### src/rtl/matrix_sub_sched.sv
// matrix_sub_sched: streams element pairs into the 16-lane subtractor array and returns one tile of differences at a time
module matrix_sub_sched #(
    parameter int LANES = 16,
    parameter int W     = 16,
    parameter int CNT_W = 8
) (
    input  logic                   clk,
    input  logic                   rst,
    input  logic                   start,
    input  logic [CNT_W-1:0]       num_tiles,
    input  logic                   in_valid,
    output logic                   in_ready,
    input  logic [W-1:0]           in_a,
    input  logic [W-1:0]           in_b,
    output logic [2*LANES*W-1:0]   sub_op,
    input  logic [LANES*W-1:0]     sub_res,
    output logic                   out_valid,
    input  logic                   out_ready,
    output logic [LANES*W-1:0]     out_data,
    output logic                   out_last,
    output logic                   busy,
    output logic                   done
);
    localparam int IW = $clog2(LANES);

    typedef enum logic [1:0] {IDLE, LOAD, EXEC, DRAIN} state_t;

    state_t           state, state_nx;
    logic [IW-1:0]    idx;
    logic [CNT_W-1:0] tiles, tile_cnt;
    logic [W-1:0]     op_a [LANES];
    logic [W-1:0]     op_b [LANES];

    // lane k occupies the k-th 32-bit slot from the top: A above B
    for (genvar k = 0; k < LANES; k++) begin : g_pack
        assign sub_op[2*LANES*W-1-2*W*k -: W]   = op_a[k];
        assign sub_op[2*LANES*W-1-W-2*W*k -: W] = op_b[k];
    end

    // state register
    always_ff @(posedge clk or posedge rst) begin
        if (rst) state <= IDLE;
        else     state <= state_nx;
    end

    // next-state and handshake outputs
    always_comb begin
        state_nx  = state;
        in_ready  = 1'b0;
        out_valid = 1'b0;
        busy      = 1'b1;
        case (state)
            IDLE: begin
                busy = 1'b0;
                if (start && num_tiles != '0) state_nx = LOAD;
            end
            LOAD: begin
                in_ready = 1'b1;
                if (in_valid && idx == IW'(LANES-1)) state_nx = EXEC;
            end
            EXEC: state_nx = DRAIN;
            DRAIN: begin
                out_valid = 1'b1;
                if (out_ready) state_nx = out_last ? IDLE : LOAD;
            end
            default: state_nx = IDLE;
        endcase
    end

    // operand lanes, tile bookkeeping and the captured result
    always_ff @(posedge clk or posedge rst) begin
        if (rst) begin
            idx      <= '0;
            tiles    <= '0;
            tile_cnt <= '0;
            out_data <= '0;
            out_last <= 1'b0;
            done     <= 1'b0;
            for (int i = 0; i < LANES; i++) begin
                op_a[i] <= '0;
                op_b[i] <= '0;
            end
        end else begin
            done <= 1'b0;
            case (state)
                IDLE: if (start && num_tiles != '0) begin
                    tiles    <= num_tiles;
                    tile_cnt <= '0;
                    idx      <= '0;
                end
                LOAD: if (in_valid) begin
                    op_a[idx] <= in_a;
                    op_b[idx] <= in_b;
                    idx       <= (idx == IW'(LANES-1)) ? '0 : idx + 1'b1;
                end
                EXEC: begin
                    out_data <= sub_res;
                    out_last <= (tile_cnt == tiles - 1'b1);
                end
                DRAIN: if (out_ready) begin
                    out_last <= 1'b0;
                    tile_cnt <= tile_cnt + 1'b1;
                    done     <= out_last;
                end
                default: ;
            endcase
        end
    end
endmodule
### config.mk
export PLATFORM = asap7
export DESIGN_NAME = matrix_sub_sched
export DESIGN_NICKNAME = d
export VERILOG_FILES = /design/src/rtl/matrix_sub_sched.sv
export SDC_FILE = /design/constraint.sdc
export NUM_CORES = 1
export LEC_CHECK = 0
export BUFFER_PORTS_ARGS = -buffer_cell BUFx3_ASAP7_75t_R
export CORE_AREA = 1 1 35.9 36.1
export CORNER = BC
export CTS_CLUSTER_DIAMETER = 20
export DETAILED_ROUTE_END_ITERATION = 16
export DIE_AREA = 0 0 36.9 37.1
export GPL_ROUTABILITY_DRIVEN = 0
export PLACE_DENSITY_LB_ADDON = 0.1
export SYNTH_ARGS = -nofsm -noshare
export SYNTH_HDL_FRONTEND = slang
export SYNTH_SLANG_ARGS = --single-unit
export TNS_END_PERCENT = 100
### constraint.sdc
# times in ps, capacitances in fF
create_clock -name clk -period 5710 [get_ports clk]
set_clock_uncertainty 5 [all_clocks]
set_input_delay 1142 -clock clk [delete_from_list [all_inputs] [get_ports clk]]
set_output_delay 1142 -clock clk [all_outputs]
set_load 2 [all_outputs]
# Yosys cells after proc, flatten, opt, wreduce, memory -nomap -nowiden
# Index checks and enable logic that the tools add are counted.
# op_classes
add_sub_neg	3
magnitude_cmp	2
eq_ne	9
muxes	23
bitwise_logic	1
reduce_logical	14
# op_table
cell	n
256-bit bitwise mux	2
16-bit demux with 4-bit select	1
16-bit two-way mux	1
8-bit two-way mux	2
8-bit case mux with 2 select lines	1
4-bit two-way mux	3
3-bit AND reduction	3
8-bit by 1-bit adder with 8-bit output, second input constant	1
8-bit equality test	1
2-bit inequality test, second input constant	4
2-bit case mux with 4 select lines	1
4-bit case mux with 2 select lines	1
8-bit nonzero test	1
8-bit by 1-bit subtractor with 8-bit output, second input constant	1
1-bit two-way mux	7
2-bit two-way mux	3
2-bit AND reduction	3
2-bit nonzero test	3
5-bit >= comparator, second input constant	1
5-bit by 1-bit less-than comparator with 1-bit output, second input constant	1
4-bit NOT with 5-bit output	1
4-bit by 1-bit adder with 4-bit output, second input constant	1
2-bit equality test, second input constant	2
4-bit equality test, second input constant	1
4 further kinds	6
# word_totals
register_bits	792
inputBits	301
out_inout_bits	773
wordCells	91

# Longest topological paths before layout
# Gate-level depths: netlist (run 1).
# logic_depth
ltp_word	6
depth_mapped	9
ltp_nobuf	5

# Least setup slack after synthesis (run 1)
# OpenSTA, ideal clock, no wires.
# synth_timing
path_kind	input to register
start	in in_valid
end	reg op_b, in the netlist sub_op[32]
setup_ps	14.7
t_arrival_ps	1282.8
t_required_ps	5690.3
slack_ps	4407.5
stages	8
path_cell_list	INVx1 OR3x1 BUFx3 OR5x1 BUFx6f BUFx12f NAND2x1 OA21x2
# synth_between
elab_chain_len	1
# synth_lines
element	line_no	text
from (decl)	11	input logic in_valid,
2-bit AND reduction (no line)	-	
to (signal, indexed assignment)	93	op_b[idx] <= in_b;
to (decl)	32	logic [W-1:0] op_b [LANES];
# Every way passes these cells.
# A chain may end at the register's enable or synchronous reset.

==> results.sh, run 1 <==
export IMPL_fin_crit_ps=1524
export IMPL_min_delay_path_depth=2
export IMPL_drv_slew=0
export IMPL_status="completed"
export IMPL_min_period_over_period_pct=26.7
export IMPL_drc_errors=0
export IMPL_ir_drop_mv=0.565
export IMPL_post_cts_resized=0
export IMPL_power_density_nw_per_um2=1690
export IMPL_arrival_ps=1618
export IMPL_floorplan_initialDensity_pct=42.5
export IMPL_syn2layout_area_growth_pct=26.8
export IMPL_routedWlPerCell_um=2.99
export IMPL_cp_max_fo=110
export IMPL_cts_buffers=43
export IMPL_clk_pin_slew_ps=14
export IMPL_synth_largest_area_cell="DFFASRHQNx1"
export IMPL_wl_m2_mm=5.60
export IMPL_vias=40000
export IMPL_criticalPathCategory="primary input to async pin"
export IMPL_die_area_um2=1370
export IMPL_hold_buffers=0
export IMPL_cts_path_max_buffers=3
export IMPL_tightest_slew_ps=319
export IMPL_clock_latency_ps=77
export IMPL_vias_per_cell=7.24
export IMPL_dr_wl_m3_mm=7.31
export IMPL_layout_commonest_cell="BUFx3"
export IMPL_critPathLaunchType="primary input"
export IMPL_synthCells=3506
export IMPL_postCtsSetupRepairBufs=0
export IMPL_fin_ws_ps=4186
export IMPL_ys_types=33
export IMPL_grt_pass1_vias=33500
export IMPL_max_freq_ghz=0.656
export IMPL_core_area_um2=1210
export IMPL_worstRegToRegCells=6
export IMPL_netlist_top_cells_area="DFFASRHQNx1, OA21x2, INVx1"
export IMPL_drtAntennaViolNets=0
export IMPL_die_h_um=37.1
export IMPL_leakage_uw=0.315
export IMPL_drive_gt1_share_pct=38.4
export IMPL_critPathCaptureType="async pin"
export IMPL_crit_required_ps=5804
export IMPL_grt_usage_pct=13.9
export IMPL_synth_seq_area_share_pct=58.2
export IMPL_place_hpwl_mm=11.6
export IMPL_num_nets_final=5479
export IMPL_drt_pre_antenna_iters=4
export IMPL_dieWidth_um=36.9
export IMPL_hold_class="flop to flop"
export IMPL_place_inst=5454
export IMPL_h_tree_depth=2
export IMPL_port_buffers=1073
export IMPL_boundaryPins=1074
export IMPL_fin_tns_setup_ps=0
export IMPL_syn_area_per_cell_um2=0.147
export IMPL_antenna_cells=0
export IMPL_drtIter0Drc=1077
export IMPL_grt_ovfl_total=0
export IMPL_routed_wl_mm=16.5
export IMPL_dp_worst_setup_slack_ps=4220
export IMPL_synth_top_area_share_pct=58.2
export IMPL_power_total_uw=1100
export IMPL_placementRows=129
export IMPL_max_cap_violations=0
export IMPL_hold_viol_final=0
export IMPL_n_fill_cell=6716
export IMPL_wl_m4_mm=2.80
export IMPL_cts_tree="built"
export IMPL_yosysWarnings=1
export IMPL_clkSinkCount=792
export IMPL_grt_start_max_net_pins=133
export IMPL_clockRootBuffer="BUFx8"
export IMPL_final_cell_mix="BUFx3, DFFASRHQNx1, TIEHIx1"
export IMPL_setup_violations=0
export IMPL_ys_ff_latch=792
export IMPL_rsz0062_at_grt="no"
export IMPL_slew_headroom_pct=0.272
export IMPL_grt_pass1_wl_mm=23.1
export IMPL_synth_area_um2=515
export IMPL_final_cells=5530
state kept, by name, summed over array words and instances, names as in the netlist:
name,cells
done,1
idx,4
out_data,256
out_last,1
state,2
sub_op,512
tile_cnt,8
tiles,8
cell type report:
cell class,count,area (um2),share of cell area [%]
timing repair buffer,1104,97.7,14.9
sequential,792,300,45.9
multi-input combinational,1662,159,24.3
tap,323,9.42,1.44
tie,792,34.6,5.30
clock buffer,67,17.4,2.65
clock inverter,7,1.04,0.158
inverter,783,34.4,5.25
cell usage after synthesis:
cell         instances
AND2x2              10
AND2x4               1
AND3x1               9
AND4x1               4
AND5x1               1
AO21x1             265
AO22x1               1
AO32x1               1
AOI21x1              5
AOI22x1              1
BUFx12f              6
BUFx2              200
BUFx3               50
BUFx4f               7
BUFx6f               5
DFFASRHQNx1        792
INVx1              781
INVx3                2
NAND2x1            275
NAND3x1              1
NOR2x1               5
NOR3x1               3
OA211x2              3
OA21x2             780
OAI21x1              7
OAI22x1              1
OR2x2                4
OR3x1              264
OR4x1                6
OR5x1                4
TIEHIx1              1
XNOR2x2              8
XOR2x2               3
report_power, final:
group	internal (uW)	switching [uW]	total, uW
clock	85.5	75.2	161
combinational	285	261	546
sequential	347	49.2	396
worst max-delay path: stages:
cell and delay (ps):
BUFx3 11, INVx3 30, BUFx16f 32, BUFx6f 30, BUFx6f 52, BUFx6f 50
worst paths after layout:
path,from,end,slack (ps)
setup / recovery,rst,sub_op[117],4186
hold / removal,sub_op[381],sub_op[381],43
setup reg to reg,state[0],sub_op[495],5272
hold reg to reg,sub_op[381],sub_op[381],43
max in group clk,state[1],out_valid,4285
min in group asynchronous,rst,out_data[72],1072
logic make-up (layout without fill, tap and decap cells):
logic type / after synthesis / in the layout / synth area share, %
and+or+nand+nor: 587 / 587 / 10.1
other: 1 / 792 / 0.00849
xor gates and xnor gates: 11 / 11 / 0.342
DFF: 792 / 792 / 58.2
AOI/OAI and AO/OA: 1064 / 1064 / 20.4
buffers and inverters: 1051 / 1961 / 10.9
through the flow:
stage | hold WS (ps) | util [%] | area, um2
final | 43.3 | 53.9 | 654
after global routing | 44.0 | 53.9 | 654
after CTS | 43.2 | 53.8 | 653
after detailed placement | 42.8 | 52.3 | 635
after global placement | 43.0 | 52.3 | 635
after floorplan | 41.6 | - | 550
metal layers:
layer	track usage [%]	vias to the layer above
M1	-	13400
M5	3.79	10
M4	8.08	714
M2	32.0	22700
M7	0	-
M3	25.6	3192
M6	0.0589	4
No activity file was read; power rests on OpenSTA's default activity.
==> run 2, diff against run 1 <==
==> constraint.sdc (replaced) <==
# times in ps, capacitances in fF
create_clock -name clk -period 1530 [get_ports clk]
set_clock_uncertainty 5 [all_clocks]
set_input_delay 306 -clock clk [delete_from_list [all_inputs] [get_ports clk]]
set_output_delay 306 -clock clk [all_outputs]
set_load 2 [all_outputs]
==> results.sh, run 2 (synthesis results as in run 1) <==
export IMPL_status="finished, violations left"
export IMPL_violations="slew limit"
export IMPL_clockRootBuffer="BUFx8"
export IMPL_slew_headroom_pct=-7.14
export IMPL_cts_buffers=43
export IMPL_dieWidth_um=36.9
export IMPL_fin_tns_setup_ps=0
export IMPL_floorplan_initialDensity_pct=42.5
export IMPL_die_area_um2=1370
export IMPL_ir_drop_mv=2.12
export IMPL_placed_area_um2=635
export IMPL_cts_tree="built"
export IMPL_die_h_um=37.1
export IMPL_fin_crit_ps=633
export IMPL_postCtsSetupRepairBufs=0
export IMPL_boundaryPins=1074
export IMPL_syn2layout_area_growth_pct=26.6
export IMPL_max_cap_violations=0
export IMPL_rsz0062_at_grt="no"
export IMPL_grt_pass1_vias=33200
export IMPL_critPathLaunchType="primary input"
export IMPL_criticalPathCategory="primary input to flop"
export IMPL_place_hpwl_mm=11.5
export IMPL_leakage_uw=0.313
export IMPL_drt_pre_antenna_iters=5
export IMPL_drtIter0Drc=1002
export IMPL_placementRows=129
export IMPL_final_cell_mix="BUFx3, DFFASRHQNx1, TIEHIx1"
export IMPL_tightest_slew_ps=343
export IMPL_cp_max_fo=73
export IMPL_clock_latency_ps=79
export IMPL_clk_pin_slew_ps=15
export IMPL_grt_ovfl_total=0
export IMPL_wl_m2_mm=5.55
export IMPL_hold_buffers=0
export IMPL_hold_viol_final=0
export IMPL_drive_gt1_share_pct=38.4
export IMPL_h_tree_depth=2
export IMPL_cts_path_max_buffers=3
export IMPL_drv_slew=35
export IMPL_crit_required_ps=1584
export IMPL_min_period_over_period_pct=41.4
export IMPL_stdcell_area_um2=653
export IMPL_port_buffers=1073
export IMPL_arrival_ps=687
export IMPL_routedWlPerCell_um=2.96
export IMPL_vias=39500
export IMPL_grt_usage_pct=13.8
export IMPL_antenna_cells=0
export IMPL_layout_commonest_cell="BUFx3"
export IMPL_whs_ps=43.1
export IMPL_vias_per_cell=7.14
export IMPL_dr_wl_m3_mm=7.22
export IMPL_routed_wl_mm=16.4
export IMPL_grt_start_max_net_pins=133
export IMPL_drtAntennaViolNets=0
export IMPL_wl_m4_mm=2.78
export IMPL_setup_violations=0
export IMPL_largest_register_ffs=512
export IMPL_post_cts_resized=0
export IMPL_grt_pass1_wl_mm=22.9
export IMPL_r2r_slack_ps=988
export IMPL_drc_errors=0
export IMPL_power_density_nw_per_um2=6300
export IMPL_max_freq_ghz=1.58
export IMPL_critPathCaptureType="flop"
export IMPL_num_nets_final=5477
export IMPL_hold_class="flop to flop"
export IMPL_clkSinkCount=792
export IMPL_core_area_um2=1210
-- run 2: cell types whose count changed in the layout (fill, tap and decap cells not counted), moves of 2 or more --
cell	previous run	this run
CKINVDCx5p33	2	0
BUFx8	14	16
BUFx3	1090	1094
BUFx6f	12	8
BUFx16f	42	40
-- run 2: where the power goes --
part | total, uW | internal (uW) | switching [uW]
combinational | 2040 | 1060 | 976
sequential | 1470 | 1290 | 178
clock | 602 | 321 | 281
-- run 2: final cells by class --
type | instances | area (um2)
Multi-Input combinational cell | 1662 | 159
Tap cell | 323 | 9.42
Clock inverter | 8 | 0.627
Timing Repair Buffer | 1102 | 96.9
Clock buffer | 69 | 17.5
Sequential cell | 792 | 300
Fill cell | 6676 | 560
Inverter | 783 | 34.4
Tie cell | 792 | 34.6
-- run 2: worst paths after layout --
path	endpoint	cells after the start	start
max	sub_op[138]	5	in_valid
max in group asynchronous	out_data[12]	4	rst
min	sub_op[317]	2	sub_op[317]
min in group asynchronous	out_data[160]	2	rst
max reg2reg	sub_op[138]	6	state[0]
min reg2reg	sub_op[317]	2	sub_op[317]
-- run 2: metal layers --
metal / GRT usage [%] / vias up
M1: - / 13400
M2: 31.5 / 22200
M3: 25.5 / 3128
M4: 8.24 / 691
M5: 3.68 / 2
M6: 0 / 0
M7: 0 / -
-- run 2: critical path: stages --
cell and delay (ps):
BUFx3 12, AND4x2 51, BUFx3 58, NAND2x1 135, OA21x2 35
-- run 2: through the flow --
step | utilization (%) | instances | setup slack, ps | total power, uW
after global routing | 53.8 | 5531 | 903 | 4230
after global placement | 52.3 | 5454 | 867 | 3520
after floorplan | - | 4297 | 454 | 2810
final | 53.8 | 5531 | 897 | 4110
after CTS | 53.8 | 5531 | 946 | 4120
after detailed placement | 52.3 | 5454 | 863 | 3530
==> run 3, diff against run 2 <==
--- a/config.mk
+++ b/config.mk
@@ -6,11 +6,11 @@
 export NUM_CORES = 1
 export LEC_CHECK = 0
 export BUFFER_PORTS_ARGS = -buffer_cell BUFx3_ASAP7_75t_R
-export CORE_AREA = 1 1 35.9 36.1
+export CORE_AREA = 1 1 35.6 35.8
 export CORNER = BC
 export CTS_CLUSTER_DIAMETER = 20
 export DETAILED_ROUTE_END_ITERATION = 16
-export DIE_AREA = 0 0 36.9 37.1
+export DIE_AREA = 0 0 36.6 36.8
 export GPL_ROUTABILITY_DRIVEN = 0
 export PLACE_DENSITY_LB_ADDON = 0.1
 export SYNTH_ARGS = -nofsm -noshare
==> constraint.sdc (replaced) <==
# times in ps, capacitances in fF
create_clock -name clk -period 570 [get_ports clk]
set_clock_uncertainty 5 [all_clocks]
set_input_delay 114 -clock clk [delete_from_list [all_inputs] [get_ports clk]]
set_output_delay 114 -clock clk [all_outputs]
set_load 2 [all_outputs]
==> results.sh, run 3 (synthesis results as in run 1) <==
export IMPL_status="finished, violations left"
export IMPL_violations="slew limit"
export IMPL_drtAntennaViolNets=0
export IMPL_fin_crit_ps=366
export IMPL_crit_required_ps=624
export IMPL_h_tree_depth=2
export IMPL_port_buffers=1073
export IMPL_power_internal_uw=7180
export IMPL_dr_wl_m3_mm=7.37
export IMPL_max_cap_violations=0
export IMPL_clk_pin_slew_ps=14
export IMPL_max_freq_ghz=2.74
export IMPL_comb_power_share_pct=49.6
export IMPL_placementRows=128
export IMPL_tightest_slew_ps=335
export IMPL_power_density_nw_per_um2=16900
export IMPL_die_area_um2=1350
export IMPL_dieWidth_um=36.6
export IMPL_grt_start_max_net_pins=135
export IMPL_core_area_um2=1190
export IMPL_floorplan_initialDensity_pct=43.2
export IMPL_routedWlPerCell_um=3.01
export IMPL_ir_drop_mv=5.39
export IMPL_highest_layer="M7"
export IMPL_antenna_cells=0
export IMPL_grt_pass1_vias=33400
export IMPL_place_hpwl_mm=11.8
export IMPL_final_cell_mix="BUFx3, DFFASRHQNx1, TIEHIx1"
export IMPL_p_seq_share_pct=35.8
export IMPL_hold_viol_final=0
export IMPL_syn2layout_area_growth_pct=27.0
export IMPL_drtIter0Drc=969
export IMPL_cp_max_fo=34
export IMPL_setup_violations=0
export IMPL_postCtsSetupRepairBufs=0
export IMPL_vias=40300
export IMPL_grt_usage_pct=14.3
export IMPL_swShare_pct=35.0
export IMPL_clockRootBuffer="BUFx8"
export IMPL_hold_buffers=0
export IMPL_routed_wl_mm=16.7
export IMPL_critPathLaunchType="flop"
export IMPL_drv_slew=61
export IMPL_die_h_um=36.8
export IMPL_vias_per_cell=7.27
export IMPL_wl_m2_mm=5.62
export IMPL_worstRegToRegCells=4
export IMPL_switching_power_uw=3870
export IMPL_num_nets_final=5491
export IMPL_min_period_over_period_pct=64.1
export IMPL_grt_ovfl_total=0
export IMPL_cts_tree="built"
export IMPL_place_inst=5464
export IMPL_stdcell_area_um2=655
export IMPL_layout_commonest_cell="BUFx3"
export IMPL_criticalPathCategory="flop to flop"
export IMPL_cts_buffers=43
export IMPL_clock_latency_ps=79
export IMPL_rsz0062_at_grt="no"
export IMPL_leakage_uw=0.317
export IMPL_hold_class="primary input to async pin"
export IMPL_critPathCaptureType="flop"
export IMPL_placed_area_um2=636
export IMPL_final_cells=5544
export IMPL_arrival_ps=419
export IMPL_pwr_share_clk_pct=14.5
export IMPL_drc_errors=0
export IMPL_cts_path_max_buffers=3
export IMPL_slew_headroom_pct=-4.63
export IMPL_post_cts_resized=0
export IMPL_grt_pass1_wl_mm=23.2
export IMPL_drt_pre_antenna_iters=4
export IMPL_drive_gt1_share_pct=38.6
export IMPL_wl_m4_mm=2.89
export IMPL_boundaryPins=1074
export IMPL_fin_tns_setup_ps=0
export IMPL_clkSinkCount=792
export IMPL_largest_register_ffs=512
==> run 3: cell count changes in the layout (fill, tap and decap cells not counted), sizes merged <==
cell  delta
INV      -1
BUF     +16
==> run 3: layer usage <==
metal | track usage [%] | vias up
M5 | 3.52 | 12
M1 | - | 13500
M3 | 26.5 | 3399
M2 | 32.1 | 22700
M4 | 8.84 | 767
M6 | 0 | 2
M7 | 0 | -
==> run 3: power groups by stage <==
| stage | logic, uW | clock network (uW) | registers, uW |
|---|---|---|---|
| global placement | 5460 | 0 | 4000 |
| finish | 5480 | 1610 | 3960 |
| floorplan | 3530 | 0 | 3960 |
| CTS | 5500 | 1610 | 3960 |
| detailed placement | 5480 | 0 | 4000 |
| global route | 5690 | 1670 | 4000 |
==> run 3: final timing paths <==
kind                        startpoint             to  slack [ps]
setup / recovery                idx[1]    sub_op[492]         204
setup reg to reg                idx[1]    sub_op[492]         204
min in group clk           sub_op[357]    sub_op[357]          43
max in group asynchronous          rst  out_data[212]         292
hold / removal                     rst   out_data[54]          38
hold reg to reg            sub_op[357]    sub_op[357]          43
==> run 3: final cells by class <==
class / instances / area, um2
clock buffers: 71 / 17.4
clock inverters: 7 / 0.612
fillers: 6501 / 540
inverters: 783 / 34.5
multi-input cells: 1662 / 159
flip-flops and latches: 792 / 300
well taps: 321 / 9.36
tie cells: 792 / 34.6
repair buffers: 1116 / 98.9
==> run 3: critical path: stages (launching register included) <==
cell and delay (ps):
DFFASRHQNx1 81, AND2x2 58, BUFx3 42, NAND2x1 94, OA21x2 35
==> run 3: stage by stage <==
step                utilization, %  setup WS, ps  hold WS (ps)  total power [uW]
finish                        54.8           204          38.3             11000
global route                  54.8           191          33.8             11400
CTS                           54.8           204          35.2             11100
detailed placement            53.3           190          42.8              9480
global placement              53.3           191          43.1              9460
floorplan                        -          69.8          41.6              7500
